[config.mk]
export PLATFORM = asap7
export DESIGN_NAME = mem_port_arbiter
export DESIGN_NICKNAME = d
export VERILOG_FILES = /design/src/rtl/mem_port_arbiter_pkg.sv /design/src/rtl/arb_grant_sel.sv /design/src/rtl/mem_port_arbiter.sv
export SDC_FILE = /design/constraint.sdc
export NUM_CORES = 1
export LEC_CHECK = 0
export BUFFER_PORTS_ARGS = -buffer_cell BUFx2_ASAP7_75t_R
export CAP_MARGIN = 15
export CORE_UTILIZATION = 30
export CORNER = BC
export DETAILED_ROUTE_END_ITERATION = 16
export SETUP_SLACK_MARGIN = 50.0
export SLEW_MARGIN = 5
export SYNTH_ARGS = -nofsm -noshare
export SYNTH_HDL_FRONTEND = slang
export SYNTH_SLANG_ARGS = --single-unit
[constraint.sdc]
# times in ps, capacitances in fF
create_clock -name clk -period 690 [get_ports clk]
set_clock_uncertainty 20 [all_clocks]
set_input_delay 138 -clock clk [delete_from_list [all_inputs] [get_ports clk]]
set_output_delay 138 -clock clk [all_outputs]
set_load 10 [all_outputs]
[src/rtl/mem_port_arbiter_pkg.sv]
// mem_port_arbiter_pkg
// Shared definitions for the unified-memory port arbiter:
//   - WCONVW    : width of the memory write-type/size code
//   - REQ_IF/ME : requester identifiers used by the grant selector and FSM
//   - arb_state_e : 3-bit FSM state encoding
package mem_port_arbiter_pkg;

  localparam int WCONVW = 3;

  localparam logic REQ_IF = 1'b0;
  localparam logic REQ_ME = 1'b1;

  typedef enum logic [2:0] {
    IDLE    = 3'd0,
    BUSY_IF = 3'd1,
    BUSY_ME = 3'd2,
    DONE_IF = 3'd3,
    DONE_ME = 3'd4
  } arb_state_e;

endpackage

[src/rtl/arb_grant_sel.sv]
// arb_grant_sel
// Combinational grant policy for the memory port arbiter.
// Build option: ARB_ROUND_ROBIN_EN
//   undefined : fixed priority, data (ME) over fetch (IF); no last_grant port
//   defined   : on a tie the requester not served last wins
// Ports:
//   last_grant  in  requester served last (only with ARB_ROUND_ROBIN_EN)
//   if_req      in  fetch request
//   me_req      in  data request
//   grant_id    out winning requester (REQ_IF / REQ_ME)
//   grant_valid out at least one request is pending
module arb_grant_sel
  import mem_port_arbiter_pkg::*;
(
`ifdef ARB_ROUND_ROBIN_EN
  input  logic last_grant,
`endif
  input  logic if_req,
  input  logic me_req,
  output logic grant_id,
  output logic grant_valid
);

  // Pick the winner among the pending requests.
  always_comb begin
    grant_valid = if_req | me_req;
    grant_id    = REQ_ME;
    if (if_req && me_req) begin
`ifdef ARB_ROUND_ROBIN_EN
      grant_id = (last_grant == REQ_ME) ? REQ_IF : REQ_ME;
`else
      grant_id = REQ_ME;
`endif
    end else if (me_req) begin
      grant_id = REQ_ME;
    end else if (if_req) begin
      grant_id = REQ_IF;
    end else begin
      grant_id = REQ_ME;
    end
  end

endmodule

[src/rtl/mem_port_arbiter.sv]
// mem_port_arbiter
// Shares one single-port memory between the IF (fetch) and ME (data)
// requesters. Each access is a req/ack transaction of variable latency;
// the winner gets its read data plus a one-cycle ready pulse.
// Build option: ARB_ROUND_ROBIN_EN selects round-robin tie breaking
// (otherwise data always beats fetch).
// Ports:
//   clk, rst                 clock, asynchronous active-high reset
//   if_req/if_addr           fetch request (level, held until if_ready)
//   if_rdata/if_ready        fetched word and completion pulse
//   me_req/me_wena/me_addr/me_wdata/me_wtype  data request
//   me_rdata/me_ready        load data and completion pulse
//   mem_req..mem_wtype       memory request bus (held until mem_ack)
//   mem_ack/mem_rdata        memory completion and read data
//   stall_if/stall_me        per-stage hold requests (combinational)
module mem_port_arbiter
  import mem_port_arbiter_pkg::*;
#(
  parameter int ADDR_W = 32,
  parameter int DATA_W = 32,
  parameter int WT_W   = WCONVW
) (
  input  logic              clk,
  input  logic              rst,
  input  logic              if_req,
  input  logic [ADDR_W-1:0] if_addr,
  output logic [DATA_W-1:0] if_rdata,
  output logic              if_ready,
  input  logic              me_req,
  input  logic              me_wena,
  input  logic [ADDR_W-1:0] me_addr,
  input  logic [DATA_W-1:0] me_wdata,
  input  logic [WT_W-1:0]   me_wtype,
  output logic [DATA_W-1:0] me_rdata,
  output logic              me_ready,
  output logic              mem_req,
  output logic              mem_wena,
  output logic [ADDR_W-1:0] mem_addr,
  output logic [DATA_W-1:0] mem_wdata,
  output logic [WT_W-1:0]   mem_wtype,
  input  logic              mem_ack,
  input  logic [DATA_W-1:0] mem_rdata,
  output logic              stall_if,
  output logic              stall_me
);

  arb_state_e        state_q, state_d;
  logic              mem_req_q, mem_req_d;
  logic              mem_wena_q, mem_wena_d;
  logic [ADDR_W-1:0] mem_addr_q, mem_addr_d;
  logic [DATA_W-1:0] mem_wdata_q, mem_wdata_d;
  logic [WT_W-1:0]   mem_wtype_q, mem_wtype_d;
  logic [DATA_W-1:0] if_rdata_q, if_rdata_d;
  logic [DATA_W-1:0] me_rdata_q, me_rdata_d;
  logic              if_ready_q, if_ready_d;
  logic              me_ready_q, me_ready_d;
  logic              grant_id;
  logic              grant_valid;

`ifdef ARB_ROUND_ROBIN_EN
  logic last_grant_q, last_grant_d;
`endif

  arb_grant_sel u_grant_sel (
`ifdef ARB_ROUND_ROBIN_EN
    .last_grant  (last_grant_q),
`endif
    .if_req      (if_req),
    .me_req      (me_req),
    .grant_id    (grant_id),
    .grant_valid (grant_valid)
  );

  // Next-state and register-update logic for the transaction FSM.
  always_comb begin
    state_d     = state_q;
    mem_req_d   = mem_req_q;
    mem_wena_d  = mem_wena_q;
    mem_addr_d  = mem_addr_q;
    mem_wdata_d = mem_wdata_q;
    mem_wtype_d = mem_wtype_q;
    if_rdata_d  = if_rdata_q;
    me_rdata_d  = me_rdata_q;
    if_ready_d  = if_ready_q;
    me_ready_d  = me_ready_q;
    case (state_q)
      IDLE: begin
        if (grant_valid && (grant_id == REQ_ME)) begin
          mem_req_d   = 1'b1;
          mem_wena_d  = me_wena;
          mem_addr_d  = me_addr;
          mem_wdata_d = me_wdata;
          mem_wtype_d = me_wtype;
          state_d     = BUSY_ME;
        end else if (grant_valid) begin
          mem_req_d   = 1'b1;
          mem_wena_d  = 1'b0;
          mem_addr_d  = if_addr;
          mem_wtype_d = '0;
          state_d     = BUSY_IF;
        end else begin
          state_d = IDLE;
        end
      end
      BUSY_IF: begin
        if (mem_ack) begin
          mem_req_d  = 1'b0;
          if_rdata_d = mem_rdata;
          if_ready_d = 1'b1;
          state_d    = DONE_IF;
        end else begin
          state_d = BUSY_IF;
        end
      end
      BUSY_ME: begin
        if (mem_ack) begin
          mem_req_d  = 1'b0;
          // Stores return nothing; keep the last load value visible.
          if (!mem_wena_q) begin
            me_rdata_d = mem_rdata;
          end else begin
            me_rdata_d = me_rdata_q;
          end
          me_ready_d = 1'b1;
          state_d    = DONE_ME;
        end else begin
          state_d = BUSY_ME;
        end
      end
      // Requests are deliberately not sampled in DONE so a held req
      // cannot issue twice for one transaction.
      DONE_IF: begin
        if_ready_d = 1'b0;
        state_d    = IDLE;
      end
      DONE_ME: begin
        me_ready_d = 1'b0;
        state_d    = IDLE;
      end
      default: begin
        mem_req_d  = 1'b0;
        if_ready_d = 1'b0;
        me_ready_d = 1'b0;
        state_d    = IDLE;
      end
    endcase
  end

  // FSM state and datapath registers.
  always_ff @(posedge clk or posedge rst) begin
    if (rst) begin
      state_q     <= IDLE;
      mem_req_q   <= 1'b0;
      mem_wena_q  <= 1'b0;
      mem_addr_q  <= '0;
      mem_wdata_q <= '0;
      mem_wtype_q <= '0;
      if_rdata_q  <= '0;
      me_rdata_q  <= '0;
      if_ready_q  <= 1'b0;
      me_ready_q  <= 1'b0;
    end else begin
      state_q     <= state_d;
      mem_req_q   <= mem_req_d;
      mem_wena_q  <= mem_wena_d;
      mem_addr_q  <= mem_addr_d;
      mem_wdata_q <= mem_wdata_d;
      mem_wtype_q <= mem_wtype_d;
      if_rdata_q  <= if_rdata_d;
      me_rdata_q  <= me_rdata_d;
      if_ready_q  <= if_ready_d;
      me_ready_q  <= me_ready_d;
    end
  end

`ifdef ARB_ROUND_ROBIN_EN
  // Remember which requester was granted at each issue.
  always_comb begin
    if ((state_q == IDLE) && grant_valid) begin
      last_grant_d = grant_id;
    end else begin
      last_grant_d = last_grant_q;
    end
  end

  // Last-grant flag register; resets to data so fetch wins the first tie.
  always_ff @(posedge clk or posedge rst) begin
    if (rst) begin
      last_grant_q <= REQ_ME;
    end else begin
      last_grant_q <= last_grant_d;
    end
  end
`endif

  assign mem_req   = mem_req_q;
  assign mem_wena  = mem_wena_q;
  assign mem_addr  = mem_addr_q;
  assign mem_wdata = mem_wdata_q;
  assign mem_wtype = mem_wtype_q;
  assign if_rdata  = if_rdata_q;
  assign me_rdata  = me_rdata_q;
  assign if_ready  = if_ready_q;
  assign me_ready  = me_ready_q;

  // The ready pulse releases the stall in the same cycle it is seen.
  assign stall_if = if_req & ~if_ready_q;
  assign stall_me = me_req & ~me_ready_q;

endmodule

==> results of run 1 <==
==> flip-flops by register name, indices dropped and copies added, names as in the netlist <==
name / count
me_rdata: 32
if_ready: 1
state_q: 3
mem_wdata: 32
mem_wena: 1
if_rdata: 32
me_ready: 1
mem_req: 1
mem_addr: 32
mem_wtype: 3
==> cells in the final DEF, fill, tap and decap left out, drive strengths merged, types with 4 or more instances in the layout <==
master / count
TIEHI: 138
NAND2: 4
INV: 148
AO21: 69
AND2: 35
OR2: 33
OA21: 129
OR4: 32
AO32: 5
BUF: 297
DFFASRHQN: 138
OR5: 32
==> report_power, final <==
part           switching, mW  leakage [nW]  internal (mW)
clock                  0.128          4.91          0.195
sequential            0.0750          16.8          0.543
combinational          0.869          39.8          0.446
total                   1.07          61.5           1.18
==> path summary, 6_finish.rpt <==
check,start,end,slack [ps]
setup / recovery,me_req,stall_me,288
hold / removal,mem_wtype[0],mem_wtype[0],27
setup reg to reg,state_q[0],me_rdata[16],333
hold reg to reg,mem_wtype[0],mem_wtype[0],27
max in group asynchronous,rst,mem_addr[22],417
min in group asynchronous,rst,mem_wdata[17],76
==> routing by layer <==
metal / global-route usage (%) / up-vias / wire length, um / part of all wire [%]
M1: - / 2861 / - / -
M2: 17.0 / 4175 / 993 / 38
M3: 14.2 / 518 / 1150 / 44
M4: 4.20 / 166 / 308 / 12
M5: 3.53 / 0 / 169 / 6.5
M6: 0 / 0 / 0 / 0
M7: 0 / - / 0 / 0
==> worst max-delay path: stages <==
cell and delay [ps]:
BUFx2 50, AND2x2 27, BUFx2 26
==> cell usage after synthesis, types with 2 or more instances <==
| library cell | n | area (um^2) |
|---|---|---|
| AND4x1 | 2 | 0.204 |
| OR4x1 | 32 | 3.27 |
| NAND2x2 | 3 | 0.437 |
| BUFx3 | 9 | 0.787 |
| OR2x2 | 33 | 2.89 |
| AO21x1 | 69 | 6.04 |
| AND2x2 | 35 | 3.06 |
| BUFx2 | 27 | 1.97 |
| OR5x1 | 32 | 3.73 |
| DFFASRHQNx1 | 138 | 52.3 |
| BUFx6f | 17 | 2.48 |
| OA211x2 | 2 | 0.233 |
| AO32x1 | 5 | 0.583 |
| OA21x2 | 129 | 13.2 |
| INVx1 | 139 | 6.08 |
==> layout make-up <==
type                            instances  share of cell area [%]
Sequential cell                       138                    40.8
Timing Repair Buffer                  274                    15.6
Tap cell                              132                    3.00
Tie cell                              138                    4.71
Multi-Input combinational cell        348                    26.9
Inverter                              140                    4.81
Clock inverter                          8                   0.523
Clock buffer                           23                    3.63
==> logic make-up (layout without fill, tap and decap cells) <==
| logic type | count (synthesis) | after routing |
|---|---|---|
| other | 1 | 138 |
| adder cells (fa/ha/maj) | 1 | 1 |
| flip-flops | 138 | 138 |
| AND/OR/NAND/NOR | 142 | 142 |
| AO/OA/AOI/OAI | 205 | 205 |
| buffers and inverters | 195 | 445 |
==> metrics.md, run 1 <==
| Metric | Value |
|---|---|
| Run status | completed |
| Final worst path period share | 58.2% |
| Placed cell areas | 123 um^2 |
| Final Power | 2.26 mW |
| HP Class | register to register |
| Worst-Skew Late Latency | 62 ps |
| Worst Path Required | 532 ps |
| XOR/XNOR Fraction of Synth Area | 0% |
| CP Max Fanout | 43 |
| Chip Width | 20.1 um |
| Compound-cell area share of the yosys netlist | 20.3% |
| P_leak | 61.5 nW |
| Gr usage total | 7.84% |
| Initial Util | 30.6% |
| Root buffer cell | BUFx4 |
| Sequential cell area | 52.3 um^2 |
| Detail-routed via count per cell | 6.43 |
| Antenna Cells | 0 |
| Post-Route Utilization | 39.8% |
| RSZ-0062 raised after global routing | no |
| Crit. End Element | output port |
| Mapped Avg Cell Area | 0.145 um^2 |
| Num CTS Buffers | 17 |
| Ys Warns | 1 |
| Simple-gate portion of the synthesized area | 14.6% |
| Share of synthesized flip-flops with an asynchronous set or reset | 100% |
| Fillers | 1663 |
| Highest Clock Rate | 2.49 GHz |
| CTS sink count | 138 |
| Crit start category | input pin |
| Min setup slack post-route | 288 ps |
| Post-synthesis cell type count | 25 |
| Core ar. | 322 um^2 |
| Share of layout cells above drive strength 1 | 48.0% |
| Main flop type after synthesis | DFFASRHQNx1 |
| GPL Wtd Cong | 0.551 |
| Fraction of the yosys area taken by sequential cells | 53.0% |
| Slew HR | 24.0% |
| Clock transition at path regs | 13 ps |
| Slew Limit Fails | 0 |
| CTS tree | built |
| First-pass GRT wire length | 3990 um |
| Routed WL per cell | 2.18 um |
| Vias in the first global route | 7169 |
| Chip height | 20.1 um |
| Starting DRT DRC Count | 169 |
| GRT overflow | 0 |
| Clock Path Buffers | 2 |
| Fin Setup TNS | 0 ps |
| Via count | 7720 |
| Placed Cells | 1170 |
| Syn Inst Count | 682 |
| Largest family of logic cells by synthesized area | compound AO/OA/AOI/OAI gates |
| Setup CP Type | input pin to output port |
| Post-Syn Area | 98.6 um^2 |
| Hold path depth | 2 |
| Drt drc | 0 |
| Synthesized flop and latch total | 138 |
| Max-cap check violation count | 0 |
| Pwr Density | 17600 nW/um^2 |
| CTS resizes | 0 |
| First-pass iteration count of the detailed router | 5 |
| Critical path arrival | 244 ps |
| Maximum vdd drop | 3200 uV |
| I/O pin total | 274 |
| Worst-Margin Slew | 243 ps |
| Area of the multi-input gates | 34.5 um^2 |
| Post-Layout Inst Area | 128 um^2 |
| Final hold slack | 27.2 ps |
| Fin nets | 1194 |
| Cell Rows | 66 |
| CTS H-Tree Depth | 4 |
| Largest net degree at the start of global routing | 80 |
| DP HPWL | 1840 um |
| R2R depth | 3 |
| Pre-CTS setup slack | 286 ps |
| Antenna viol nets, final | 0 |
| CTS Hold Bufs | 0 |
| Crit path time final | 402 ps |
| I/O Buffers | 273 |
| Setup Fix Bufs, Post-CTS | 0 |
| Die area | 405 um^2 |
| Fin. Hold Viols | 0 |
| Adder-cell share of the synthesized area | 0.133% |
| Synth-to-Final Area Change | 30.0% |
| Final Non-Filler Cells | 1201 |
| Final wirelength | 2620 um |
| Final setup violation count | 0 |
Note: power is estimated with default switching activity, not from simulation.
==> run 2: changes to the inputs <==
--- a/config.mk
+++ b/config.mk
@@ -5,6 +5,7 @@
 export SDC_FILE = /design/constraint.sdc
 export NUM_CORES = 1
 export LEC_CHECK = 0
+export ABC_AREA = 1
 export BUFFER_PORTS_ARGS = -buffer_cell BUFx2_ASAP7_75t_R
 export CAP_MARGIN = 15
 export CORE_UTILIZATION = 30
==> constraint.sdc (replaced) <==
# times in ps, capacitances in fF
create_clock -name clk -period 340 [get_ports clk]
set_clock_uncertainty 20 [all_clocks]
set_input_delay 68 -clock clk [delete_from_list [all_inputs] [get_ports clk]]
set_output_delay 68 -clock clk [all_outputs]
set_load 10 [all_outputs]
==> metrics.md, run 2 <==
| Metric | Value |
|---|---|
| Highest Clock Rate | 3.95 GHz |
| Crit start category | register |
| Crit path largest cell delay | 70 ps |
| Main flop type after synthesis | DFFASRHQNx1 |
| CTS H-Tree Depth | 4 |
| Pwr Density | 31500 nW/um^2 |
| Clock network power share | 14.6% |
| Crit path time final | 253 ps |
| Post-Syn Area | 103 um^2 |
| Slowest CP cell | DFFASRHQNx1 |
| CTS sink count | 138 |
| CP Max Fanout | 18 |
| Fin. Hold Viols | 0 |
| M3 wire length | 1040 um |
| Post-Layout Inst Area | 141 um^2 |
| Mapped Avg Cell Area | 0.145 um^2 |
| Synth-to-Final Area Change | 36.2% |
| Share of synthesized flip-flops with an asynchronous set or reset | 100% |
| Fin Setup TNS | 0 ps |
| Slew HR | 49.7% |
| Final worst path period share | 74.5% |
| Fin nets | 1321 |
| Placed Cells | 1233 |
| Sequential cell area | 52.3 um^2 |
| Top cells by area, synth | DFFASRHQNx1, NAND2x1, OA21x2 |
| Starting DRT DRC Count | 187 |
| Synth area leader | DFFASRHQNx1 |
| Chip height | 20.6 um |
| Num CTS Buffers | 17 |
| Worst-Skew Late Latency | 62 ps |
| Via count | 7821 |
| I/O Buffers | 273 |
| Largest net degree at the start of global routing | 67 |
| Fillers | 1768 |
| Final wirelength | 2430 um |
| Commonest cells in the netlist | INVx1, DFFASRHQNx1, NAND2x1 |
| Crit. End Element | register |
| Commonest non-fill, non-tap cell in the layout | BUFx2 |
| Final Power | 4.43 mW |
| GPL Wtd Cong | 0.556 |
| Maximum vdd drop | 5890 uV |
| Ys Warns | 1 |
| Antenna viol nets, final | 0 |
| Run status | completed |
| I/O pin total | 274 |
| Routed WL per cell | 1.82 um |
| Net Sw Frac | 50.1% |
| GRT overflow | 0 |
| Placed cell areas | 131 um^2 |
| Die area | 423 um^2 |
| Cell Rows | 68 |
| Slew Limit Fails | 0 |
| Gr usage total | 7.07% |
| Post-synthesis cell type count | 24 |
| M4 WL post-DR | 274 um |
| Setup CP Type | register to register |
| Synthesized flop and latch total | 138 |
| Logic pwr share | 56.9% |
| Critical path arrival | 279 ps |
| Clock transition at path regs | 11 ps |
| First-pass iteration count of the detailed router | 4 |
| RSZ-0062 raised after global routing | no |
| Cells along the critical path | NAND3x1 > INVx1 > NAND2x2 > BUFx6f > OAI21x1 > NAND2x1 |
| Antenna Cells | 0 |
| Worst-Margin Slew | 161 ps |
| Root buffer cell | BUFx4 |
| Max-cap check violation count | 0 |
| Area of the multi-input gates | 39.8 um^2 |
| Psw | 2.22 mW |
| Wl on M2 | 1010 um |
| HP Class | input pin to register |
| P_leak | 69.2 nW |
| CTS tree | built |
| Vias in the first global route | 7329 |
| Most numerous cell in the Yosys netlist | INVx1 |
| Worst Path Required | 366 ps |
| Seq pwr share | 28.5% |
| Final Non-Filler Cells | 1333 |
| Drt drc | 0 |
| Post-Route Utilization | 41.4% |
| Top cell type's share of synthesized area | 50.6% |
| Fraction of the yosys area taken by sequential cells | 50.6% |
| Share of layout cells above drive strength 1 | 41.9% |
| First-pass GRT wire length | 3850 um |
| Highest-count cells in the layout ignoring fill and taps | BUFx2, INVx1, DFFASRHQNx1, TIEHIx1, NAND2x1 |
| Chip Width | 20.6 um |
| Final setup violation count | 0 |
| Core ar. | 340 um^2 |
| Initial Util | 30.4% |
| Detail-routed via count per cell | 5.87 |
| Pint | 2.21 mW |
| Syn Inst Count | 714 |
| DP HPWL | 1840 um |
| Clock Path Buffers | 2 |
## run 2: cell count changes after synthesis, sizes merged, moves of 34 or more
cell and delta:
NAND2 +100, OA21 -64, NAND3 +36, OAI21 +35
AO21 -34
## run 2: path summary, 6_finish.rpt
check | start | endpoint | slack (ps) | cells after the start
min in group asynchronous | rst | mem_addr[22] | 10 | 3
setup / recovery | state_q[2] | me_rdata[27] | 87 | 6
max in group asynchronous | rst | mem_addr[26] | 204 | 4
hold reg to reg | mem_wtype[0] | mem_wtype[0] | 18 | 1
hold / removal | mem_rdata[29] | if_rdata[29] | 3 | 3
setup reg to reg | state_q[2] | me_rdata[27] | 87 | 6
## run 2: timing repair
action                                 in CTS  in global routing
resized for setup                           0                  0
endpoints found under the hold margin      69                  2
hold buffers                               66                  2
setup buffers                               0                  0
## run 2: cell type report
type / instances / area share, %
tie cells: 138 / 4.29
inverters: 148 / 4.68
clock buffers: 24 / 3.27
well taps: 136 / 2.82
clock inverters: 8 / 0.477
flip-flops and latches: 138 / 37.2
multi-input cells: 383 / 28.3
repair buffers: 358 / 19.0
## run 2: cell families after synthesis
family | after synthesis | synth area share, %
AOI/OAI and AO/OA | 172 | 17.6
buffers and inverters | 192 | 10.8
DFF | 138 | 50.6
other | 1 | 0.0423
and+or+nand+nor | 211 | 20.9
## run 2: power by group through the flow
stage | registers [mW] | logic, mW | clock network [mW]
global placement | 1.28 | 2.51 | 0
detailed placement | 1.27 | 2.52 | 0
CTS | 1.26 | 2.54 | 0.659
finish | 1.26 | 2.52 | 0.645
global route | 1.28 | 2.61 | 0.678
floorplan | 1.25 | 2.11 | 0
## run 2: per-layer routing
metal	global-route usage, %	vias up
M1	-	2978
M2	16.7	4254
M3	12.3	468
M4	3.72	119
M5	2.34	2
M6	0	0
M7	0	-
## run 2: through the flow
step / setup WS, ps / hold WS, ps
finish: 86.7 / 3.09
global route: 78.7 / 0.571
CTS: 88.5 / 0.154
detailed placement: 90.7 / 17.8
global placement: 91.1 / 17.8
floorplan: 118 / 16.2
## run 2: worst max-delay path, delay by kind of cell, from the launching register on
kind,cells,cell delay (ps)
AOI/OAI and AO/OA,1,11
buffers and inverters,2,44
DFF,1,70
and+or+nand+nor,3,80
==> run 3: changes to the inputs <==
==> constraint.sdc (replaced) <==
# times in ps, capacitances in fF
create_clock -name clk -period 250 [get_ports clk]
set_clock_uncertainty 20 [all_clocks]
set_input_delay 50 -clock clk [delete_from_list [all_inputs] [get_ports clk]]
set_output_delay 50 -clock clk [all_outputs]
set_load 10 [all_outputs]
==> metrics.md, run 3 (synthesis gave the netlist of run 2 again) <==
| Metric | Value |
|---|---|
| Run status | completed |
| Num CTS Buffers | 17 |
| Fin. Hold Viols | 0 |
| Final worst path period share | 87.7% |
| Highest-count cells in the layout ignoring fill and taps | BUFx2, BUFx3, BUFx6f |
| Highest Clock Rate | 4.56 GHz |
| Slew Limit Fails | 0 |
| Critical path arrival | 149 ps |
| Max-cap check violation count | 0 |
| Die area | 423 um^2 |
| DP HPWL | 1860 um |
| Worst-Skew Late Latency | 62 ps |
| Synth-to-Final Area Change | 73.7% |
| CTS H-Tree Depth | 4 |
| Slew HR | 54.4% |
| CTS tree | built |
| I/O pin total | 274 |
| Gr usage total | 8.12% |
| R2R depth | 8 |
| Antenna Cells | 0 |
| GPL Wtd Cong | 0.546 |
| Post-Layout Inst Area | 180 um^2 |
| Detail-routed via count per cell | 5.68 |
| Crit path largest cell delay | 48 ps |
| RSZ-0062 raised after global routing | yes |
| Logic pwr share | 66.8% |
| Largest net degree at the start of global routing | 38 |
| Clock network power share | 11.2% |
| Share of layout cells above drive strength 1 | 57.4% |
| HP Class | input pin to async pin |
| Final wirelength | 2910 um |
| CP Max Fanout | 3 |
| Cells along the critical path | AND2x2 > BUFx6f |
| Setup CP Type | register to output port |
| First-pass iteration count of the detailed router | 3 |
| Initial Util | 30.4% |
| Cell Rows | 68 |
| Chip Width | 20.6 um |
| Clock transition at path regs | 13 ps |
| Critical path startpoint | if_ready |
| P_leak | 107 nW |
| Commonest non-fill, non-tap cell in the layout | BUFx2 |
| Worst Path Required | 180 ps |
| Chip height | 20.6 um |
| Final setup violation count | 0 |
| Via count | 9353 |
| Fin Setup TNS | 0 ps |
| I/O Buffers | 273 |
| First-pass GRT wire length | 4490 um |
| Seq pwr share | 22.0% |
| R2r startpoint | state_q[0] |
| Clock Path Buffers | 2 |
| Crit. End Element | output port |
| Post-Route Utilization | 52.8% |
| Slowest CP cell | DFFASRHQNx1 |
| Antenna viol nets, final | 0 |
| Crit start category | register |
| Placed cell areas | 131 um^2 |
| CTS sink count | 138 |
| GRT overflow | 0 |
| Root buffer cell | BUFx4 |
| Crit path time final | 219 ps |
| Vias in the first global route | 9023 |
| Worst-Margin Slew | 146 ps |
| Starting DRT DRC Count | 180 |
| Net Sw Frac | 44.4% |
| Fin nets | 1634 |
| Maximum vdd drop | 8410 uV |
| Drt drc | 0 |
| Pint | 4.25 mW |
| Psw | 3.39 mW |
| Pwr Density | 42600 nW/um^2 |
| Routed WL per cell | 1.77 um |
| Core ar. | 340 um^2 |
## run 3: changes by cell type in the layout (fill, tap and decap cells not counted), sizes merged
cell / change
NAND2: +1
INV: +1
BUF: +311
## run 3: metrics by stage
step / worst slack [ps] / std cells / hold slack [ps] / power (mW)
floorplan: 56.1 / 851 / 16.2 / 4.57
global placement: 27.7 / 1241 / 17.8 / 5.17
detailed placement: 26.8 / 1241 / 17.8 / 5.18
CTS: 28.8 / 1576 / 0.0805 / 7.35
global route: 24.7 / 1646 / 0.122 / 7.86
finish: 30.7 / 1646 / 2.27 / 7.65
## run 3: cell type report
cell class	count	area [um^2]
flip-flops and latches	138	52.3
fillers	1618	160
multi-input cells	384	40.9
inverters	148	7.14
clock buffers	23	4.33
repair buffers	670	64.2
tie cells	138	6.04
well taps	136	3.97
clock inverters	9	0.744
## run 3: final timing paths
path | endpoint | slack, ps
worst max-delay path | stall_if | 31
worst min-delay path | mem_wdata[29] | 2
worst max register to register | if_rdata[8] | 50
worst min register to register | if_rdata[10] | 29
max in group asynchronous | mem_addr[25] | 122
min in group clk | mem_wena | 4
## run 3: layer usage
metal  track usage [%]  vias up  wire [um]
M7                   0        -          0
M6                   0        0          0
M5                2.51        0        110
M4                3.72      130        326
M3                15.7      620       1400
M2                17.9     4999       1080
M1                   -     3604          -
## run 3: worst max-delay path, delay by kind of cell (launching register included)
family / cells / cell delay [ps]
flops: 1 / 48
simple gates: 1 / 20
buf+inv: 1 / 15
## run 3: power by group through the flow
stage	logic [mW]	registers [mW]	clock network, mW
2_1_floorplan	2.87	1.70	0
3_3_place_gp	3.43	1.74	0
3_5_place_dp	3.45	1.74	0
4_1_cts	4.79	1.68	0.871
5_1_grt	5.26	1.70	0.896
6_report	5.11	1.68	0.855
## run 3: timing repair
item                       in CTS  in global routing
cloned                          2                  8
setup buffers                 129                 61
pin swaps                       3                 14
hold buffers                  172                  1
resized for setup             462                 39
setup endpoints to repair     269                224
hold endpoints to repair      169                  1
